--- config.mk ---
export PLATFORM = asap7
export DESIGN_NAME = ehl_deserializer
export DESIGN_NICKNAME = d
export VERILOG_FILES = /design/src/rtl/ehl_pkg.sv /design/src/rtl/ehl_deserializer_hold.sv /design/src/rtl/ehl_deserializer.sv
export SDC_FILE = /design/constraint.sdc
export NUM_CORES = 1
export LEC_CHECK = 0
export BUFFER_PORTS_ARGS = -buffer_cell BUFx3_ASAP7_75t_R
export CORE_MARGIN = 3
export CORE_UTILIZATION = 55
export CORNER = BC
export DETAILED_ROUTE_END_ITERATION = 7
export GPL_TIMING_DRIVEN = 0
export HOLD_SLACK_MARGIN = 3.0
export PLACE_DENSITY_LB_ADDON = 0.3
export SKIP_CTS_REPAIR_TIMING = 1
export SYNTH_ARGS = -nofsm -noshare
export SYNTH_HDL_FRONTEND = slang
export SYNTH_HIERARCHICAL = 1
export SYNTH_MINIMUM_KEEP_SIZE = 0
export SYNTH_SLANG_ARGS = --single-unit
--- constraint.sdc ---
# times in ps, capacitances in fF
create_clock -name clk -period 240 [get_ports clk]
set_input_delay 48 -clock clk [delete_from_list [all_inputs] [get_ports clk]]
set_output_delay 48 -clock clk [all_outputs]
set_load 3 [all_outputs]
--- src/rtl/ehl_pkg.sv ---
// Shared definitions for the EHL deserializer: hold-register state encoding
// and the width helper used to size the bit counter.
package ehl_pkg;

  typedef enum logic {
    HOLD_EMPTY = 1'b0,
    HOLD_FULL  = 1'b1
  } hold_state_e;

  // Bits needed to encode values 0..n-1; never less than 1.
  function automatic int unsigned clog2(input int unsigned n);
    int unsigned r;
    r = 1;
    while ((64'd1 << r) < 64'(n)) r++;
    return r;
  endfunction

endpackage

--- src/rtl/ehl_deserializer_hold.sv ---
// Output holding register with valid/ready handshake; a load may coincide
// with the consumer taking the current word.
module ehl_deserializer_hold
  import ehl_pkg::*;
#(
  parameter int unsigned W = 8
) (
  input  logic         clk,
  input  logic         reset,
  input  logic         load,
  input  logic [W-1:0] din,
  input  logic         dout_ready,
  output logic [W-1:0] dout,
  output logic         dout_valid
);

  hold_state_e state_q, state_d;

  always_ff @(posedge clk) begin
    if (reset) state_q <= HOLD_EMPTY;
    else       state_q <= state_d;
  end

  always_comb begin
    state_d = state_q;
    case (state_q)
      HOLD_EMPTY: if (load) state_d = HOLD_FULL;
      HOLD_FULL: begin
        if (load)            state_d = HOLD_FULL;
        else if (dout_ready) state_d = HOLD_EMPTY;
      end
      default: state_d = HOLD_EMPTY;
    endcase
  end

  // Upstream never loads while full and unread, so the word is never overwritten.
  always_ff @(posedge clk) begin
    if (reset)     dout <= '0;
    else if (load) dout <= din;
  end

  assign dout_valid = (state_q == HOLD_FULL);

endmodule

--- src/rtl/ehl_deserializer.sv ---
// Serial-to-parallel deserializer: first bit lands in dout[WIDTH-1].
// Optional trailing even-parity bit per word enabled by EHL_DESERIALIZER_PARITY_EN.
module ehl_deserializer
  import ehl_pkg::*;
#(
  parameter int unsigned WIDTH = 8
) (
  input  logic             clk,
  input  logic             reset,
  input  logic             flush,
  input  logic             sin,
  input  logic             sin_valid,
  output logic             sin_ready,
  output logic [WIDTH-1:0] dout,
  output logic             dout_valid,
  input  logic             dout_ready,
  output logic             parity_err
);

`ifdef EHL_DESERIALIZER_PARITY_EN
  localparam int unsigned LAST_IDX = WIDTH;
  localparam int unsigned SH_W     = WIDTH;
  localparam int unsigned HOLD_W   = WIDTH + 1;
`else
  localparam int unsigned LAST_IDX = WIDTH - 1;
  localparam int unsigned SH_W     = WIDTH - 1;
  localparam int unsigned HOLD_W   = WIDTH;
`endif
  localparam int unsigned CNT_W = clog2(LAST_IDX + 1);

  logic [CNT_W-1:0]  cnt_q;
  logic [SH_W-1:0]   shreg_q;
  logic [HOLD_W-1:0] word;
  logic [HOLD_W-1:0] hold_dout;
  logic              at_last;
  logic              accept;
  logic              complete;

  assign at_last   = (cnt_q == CNT_W'(LAST_IDX));
  assign sin_ready = !(at_last && dout_valid && !dout_ready);
  assign accept    = sin_valid && sin_ready && !flush;
  assign complete  = accept && at_last;

`ifdef EHL_DESERIALIZER_PARITY_EN
  logic par_q;

  // Running XOR of data bits; the parity bit itself closes the word.
  always_ff @(posedge clk) begin
    if (reset || flush)        par_q <= 1'b0;
    else if (complete)         par_q <= 1'b0;
    else if (accept)           par_q <= par_q ^ sin;
  end

  assign word       = {par_q ^ sin, shreg_q};
  assign dout       = hold_dout[WIDTH-1:0];
  assign parity_err = hold_dout[WIDTH];
`else
  // Last data bit goes straight into the word without passing the shifter.
  assign word       = {shreg_q, sin};
  assign dout       = hold_dout;
  assign parity_err = 1'b0;
`endif

  always_ff @(posedge clk) begin
    if (reset || flush) begin
      cnt_q   <= '0;
      shreg_q <= '0;
    end else if (complete) begin
      cnt_q   <= '0;
      shreg_q <= '0;
    end else if (accept) begin
      cnt_q   <= cnt_q + CNT_W'(1);
      shreg_q <= SH_W'({shreg_q, sin});
    end
  end

  ehl_deserializer_hold #(
    .W (HOLD_W)
  ) u_hold (
    .clk        (clk),
    .reset      (reset),
    .load       (complete),
    .din        (word),
    .dout_ready (dout_ready),
    .dout       (hold_dout),
    .dout_valid (dout_valid)
  );

endmodule

==> results.json, run 1 <==
{
  "status": "complete, no violations",
  "synth_top_area_frac": 0.4180,
  "diodes": 0,
  "synth-simple-area-share": 0.2541,
  "die_h_um": 10.91,
  "ys_dominant_reg_cell": "DFFHQNx1",
  "switching_share": 0.2121,
  "rows": 17,
  "netlist_area_um2": 13.25,
  "cap_violations": 0,
  "reg2reg_from": "cnt_q[0]",
  "clock_sinks": 19,
  "vias_per_cell": 5.134,
  "setup_viol": 0,
  "hold_start": "dout_ready",
  "num_vias": 842,
  "synth_commonest_cells": "INVx1 (23), DFFHQNx1 (19), NOR2x1 (11)",
  "drt_iter0_markers": 17,
  "finalCritPeriodShare": 0.9279,
  "slew_headroom": 0.8557,
  "grt_overflow": 0,
  "fin_nets": 137,
  "first_pass_iters": 2,
  "max_freq_mhz": 4491,
  "grt_use_total": 0.02231,
  "seqPwrFrac": 0.556,
  "cts_made_buffers": 3,
  "startpoint": "cnt_q[0]",
  "clk_latency_ps": 34,
  "ys_async_sr_fraction": 0,
  "holdWs_ps": 31.62,
  "area_delta_synth_final_pct": 20.79,
  "skew_ps": 2.542,
  "peakVddDrop_uv": 7336,
  "rsz0062_at_grt": "no",
  "path_max_fanout": 10,
  "core_um2": 22.31,
  "synth_seq_cells": 19,
  "gp_congestion": 0.4815,
  "seq_area_frac_synth": 0.4180,
  "dp_slack_ps": 23.39,
  "ctsHtreeMaxLevel": 1,
  "synth.distinct_cells": 21,
  "r2r_setup_slack_ps": 25,
  "critPathArrivalTime_ps": 175,
  "wl_m3_um": 87,
  "worstSetupPathType": "flop to primary output",
  "die_x_um": 10.91,
  "start_util": 0.5941,
  "ys_warn_count": 33,
  "wl_per_cell_um": 1.317,
  "leakage_uw": 0.01089,
  "worstHoldPathType": "primary input to flop",
  "grt_max_degree": 12,
  "clk_pin_slew_ps": 24,
  "cts-root-buf": "BUFx2",
  "clockBufferDepth": 2,
  "clkPwrFrac": 0.386,
  "finalSetupTns_ps": 0,
  "layout_min_cycle_time_ps": 222.7,
  "dp_cells": 160,
  "combPwrFrac": 0.059,
  "drv_slew": 0,
  "synth_adder_area_share": 0,
  "drc": 0,
  "hpwl_um": 179.8,
  "wl_m2_um": 91,
  "worst_setup_path_start_kind": "flop",
  "dieArea_um2": 119.0,
  "power_density_mw_per_mm2": 13420,
  "grt_pass1_vias": 770,
  "grt_pass1_wl_um": 353,
  "fin_cells": 164,
  "synthCells": 111,
  "synth_compound_area_frac": 0.2090,
  "synthTopCellsByArea": "DFFHQNx1 (42%), OA21x2 (7.7%), INVx1 (7.6%), NOR2x1 (7.3%), AOI21x1 (6.2%)",
  "io_pins": 17,
  "place_area_um2": 15.56,
  "synthXorXnorAreaFrac": 0,
  "synth.avg_cell_area_um2": 0.1194,
  "end_kind": "primary output",
  "syn-num-nets": 117,
  "tightestPinTransition_ps": 46.19,
  "hold_viol": 0,
  "synth.most_common_cell": "INVx1",
  "switchingPower_uw": 45.55,
  "synth_comb_area_leader": "simple AND/OR/NAND/NOR gates",
  "wl_um": 216,
  "setup_slack_ps": 17.31,
  "numPortBuffers": 15,
  "internal_power_uw": 169.2,
  "tritoncts": "built",
  "drive_gt1_frac": 0.4231,
  "final_area_um2": 16.01,
  "yosysTopAreaCell": "DFFHQNx1",
  "route.antenna.remaining_nets": 0,
  "wl_m4_um": 21,
  "cp.required_ps": 192
}
-- sequential cells by signal, summed over array words and instances, names as in the netlist --
name               cells
shreg_q                7
u_hold/dout            8
u_hold/dout_valid      1
cnt_q                  3
-- power by group through the flow --
| stage | Sequential (uW) | Combinational (uW) | Clock, uW |
|---|---|---|---|
| after detailed placement | 124 | 12.6 | 0 |
| after global placement | 124 | 12.5 | 0 |
| after global routing | 119 | 13.1 | 86.5 |
| final | 119 | 12.6 | 82.8 |
| after CTS | 119 | 12.6 | 83.5 |
| after floorplan | 124 | 8.31 | 0 |
-- through the flow --
step | utilization | total power, uW
after detailed placement | 0.6974 | 136.9
after global placement | 0.6974 | 136.8
final | 0.7176 | 214.8
after CTS | 0.7176 | 215.4
after floorplan | - | 132.6
after global routing | 0.7176 | 219.1
-- final cells by class --
class / instances / area [um2]
fillers: 118 / 6.299
multi-input cells: 63 / 6.138
flip-flops and latches: 19 / 5.540
repair buffers: 15 / 1.312
inverters: 23 / 1.006
well taps: 34 / 0.9914
plain buffers: 5 / 0.5249
clock buffers: 4 / 0.4520
tie cells: 1 / 0.04374
-- routing by layer --
metal  global-route usage  part of all wire
M7                      0                 0
M6                      0                 0
M5                0.01033             0.065
M4                0.01421             0.097
M3                0.03859              0.40
M2                0.04649              0.42
-- cells in the final DEF (no fill, tap or decap) --
cell / n
AND2x2: 9
AND2x4: 1
AND3x1: 2
AO21x1: 8
AOI21x1: 7
BUFx12: 1
BUFx2: 5
BUFx3: 16
BUFx6f: 2
DFFHQNx1: 19
INVx1: 23
NAND2x1: 1
NAND2x2: 1
NAND3x1: 1
NOR2x1: 11
OA211x2: 2
OA21x2: 10
OR2x2: 7
OR3x1: 1
OR3x2: 1
OR4x1: 1
TIELOx1: 1
-- cell families after synthesis --
| logic type | count (synthesis) |
|---|---|
| AND/OR/NAND/NOR | 36 |
| buffers and inverters | 28 |
| other | 1 |
| flip-flops | 19 |
| AO/OA/AOI/OAI | 27 |
-- critical path, cell delays in order, from the launching register on --
cell and delay [ps]:
DFFHQNx1 47, OR3x2 34, OR3x1 25, BUFx6f 17, BUFx3 17
-- worst paths after layout --
path / to / cells past startpoint
setup reg to reg: u_hold/dout[5] / 8
hold / removal: u_hold/dout_valid / 3
setup / recovery: sin_ready / 4
hold reg to reg: shreg_q[6] / 2
Note: power is estimated with default switching activity, not from simulation.
==> run 2, diff against run 1 <==
Clock period 240 ps to 207 ps, I/O delays scaled along.
==> run 2 against run 1 <==
Against the previous run: clock power increased by 16%; via count up 1.8%; sequential power rose by 16%; critical endpoint unchanged.
==> results.json, run 2 (same netlist as run 1, synthesis figures left out) <==
{
  "internal_power_uw": 196.5,
  "grt_overflow": 0,
  "top_register": "u_hold/dout",
  "grt_use_total": 0.02231,
  "switching_share": 0.2135,
  "io_pins": 17,
  "wl_m2_um": 90,
  "vias_per_cell": 5.101,
  "tightestPinTransition_ps": 45.18,
  "fin_nets": 141,
  "switchingPower_uw": 53.33,
  "drv_slew": 0,
  "wl_per_cell_um": 1.315,
  "cap_violations": 0,
  "max_freq_mhz": 4959,
  "grt_max_degree": 12,
  "ctsHtreeMaxLevel": 1,
  "critPathArrivalTime_ps": 160,
  "rows": 17,
  "gp_congestion": 0.4815,
  "clk_latency_ps": 34,
  "numPortBuffers": 15,
  "setup_viol": 0,
  "final_common_cell": "INVx1",
  "diodes": 0,
  "hold_viol": 0,
  "path_cells": "OR3x2, OR3x1, BUFx6f, BUFx3",
  "tritoncts": "built",
  "first_pass_iters": 2,
  "status": "complete, no violations",
  "rsz0062_at_grt": "no",
  "reg2reg_from": "cnt_q[0]",
  "drive_gt1_frac": 0.4478,
  "clkPwrFrac": 0.385,
  "wl_um": 221,
  "largest_register_ffs": 8,
  "clk_pin_slew_ps": 24,
  "cts_made_buffers": 3,
  "wl_m4_um": 22,
  "finalSetupTns_ps": 0,
  "wl_m3_um": 93,
  "grt_pass1_vias": 770,
  "grt_pass1_wl_um": 353,
  "dieArea_um2": 119.0,
  "slowest_delay_ps": 45,
  "worstHoldPathType": "primary input to flop",
  "hold_start": "dout_ready",
  "slowest_stage": "DFFHQNx1",
  "die_x_um": 10.91,
  "combPwrFrac": 0.061,
  "drc": 0,
  "core_um2": 22.31,
  "seqPwrFrac": 0.554,
  "power_density_mw_per_mm2": 15220,
  "num_vias": 857,
  "die_h_um": 10.91,
  "top_regs": "u_hold/dout: 8 flops, shreg_q: 7 flops, cnt_q: 3 flops",
  "highest_layer": "M5",
  "slew_headroom": 0.8588,
  "skew_ps": 2.619,
  "clockBufferDepth": 2,
  "cp.required_ps": 166,
  "layout_min_cycle_time_ps": 201.6,
  "end_kind": "primary output",
  "hpwl_um": 179.8,
  "cts-root-buf": "BUFx2",
  "route.antenna.remaining_nets": 0,
  "drt_iter0_markers": 14,
  "place_area_um2": 15.56,
  "worst_setup_path_start_kind": "flop",
  "final_area_um2": 16.42,
  "peakVddDrop_uv": 8585,
  "final_cell_mix": "INVx1 (23), BUFx3 (20), DFFHQNx1 (19)",
  "startpoint": "cnt_q[0]",
  "finalCritPeriodShare": 0.9741,
  "num-fill-cells": 114,
  "final_core_util": 0.7359,
  "area_delta_synth_final_pct": 23.87,
  "start_util": 0.5941,
  "worstSetupPathType": "flop to primary output",
  "leakage_uw": 0.01152,
  "path_max_fanout": 3,
  "clock_sinks": 19
}
run 2: cell types whose count changed in the layout (fill, tap and decap cells not counted), sizes merged:
cell and change:
BUF +4
run 2: per-stage QoR:
stage,hold slack (ps),total power [uW],worst slack (ps),std cells
2_1_floorplan,44.17,153.7,1.112,111
3_3_place_gp,45.19,158.6,-8.684,160
3_5_place_dp,46.39,158.7,-9.611,160
4_1_cts,24.84,249.8,-8.875,164
5_1_grt,24.03,254.6,0.8682,168
6_report,24.78,249.8,5.363,168
run 2: power by group through the flow:
stage	Combinational (uW)	Sequential [uW]	Clock, uW
5_1_grt	16.0	138	100
6_report	15.3	138	96.2
3_3_place_gp	14.5	144	0
3_5_place_dp	14.6	144	0
4_1_cts	14.6	138	96.8
2_1_floorplan	9.63	144	0
run 2: path summary, 6_finish.rpt:
check	end	depth (start not counted)	slack [ps]
max	sin_ready	4	5
min	u_hold/dout_valid	3	25
max reg2reg	u_hold/dout[5]	8	15
min reg2reg	shreg_q[6]	2	47
run 2: final cells by class:
type	instances	area, um2	share of cell area
flip-flops and latches	19	5.540	0.3375
multi-input cells	63	6.197	0.3774
tie cells	1	0.04374	0.002664
repair buffers	19	1.662	0.1012
clock buffers	4	0.4520	0.02753
well taps	34	0.9914	0.06039
plain buffers	5	0.5249	0.03197
inverters	23	1.006	0.06128
run 2: critical path: cells and delay by family, from the launching register on:
| family | cells | cell delay, ps |
|---|---|---|
| AND/OR/NAND/NOR | 2 | 51 |
| buffers and inverters | 2 | 29 |
| flip-flops | 1 | 45 |
run 2: metal layers:
metal | track usage | vias to the layer above
M4 | 0.01421 | 12
M7 | 0 | -
M6 | 0 | 0
M2 | 0.04649 | 422
M1 | - | 384
M5 | 0.01033 | 0
M3 | 0.03859 | 39
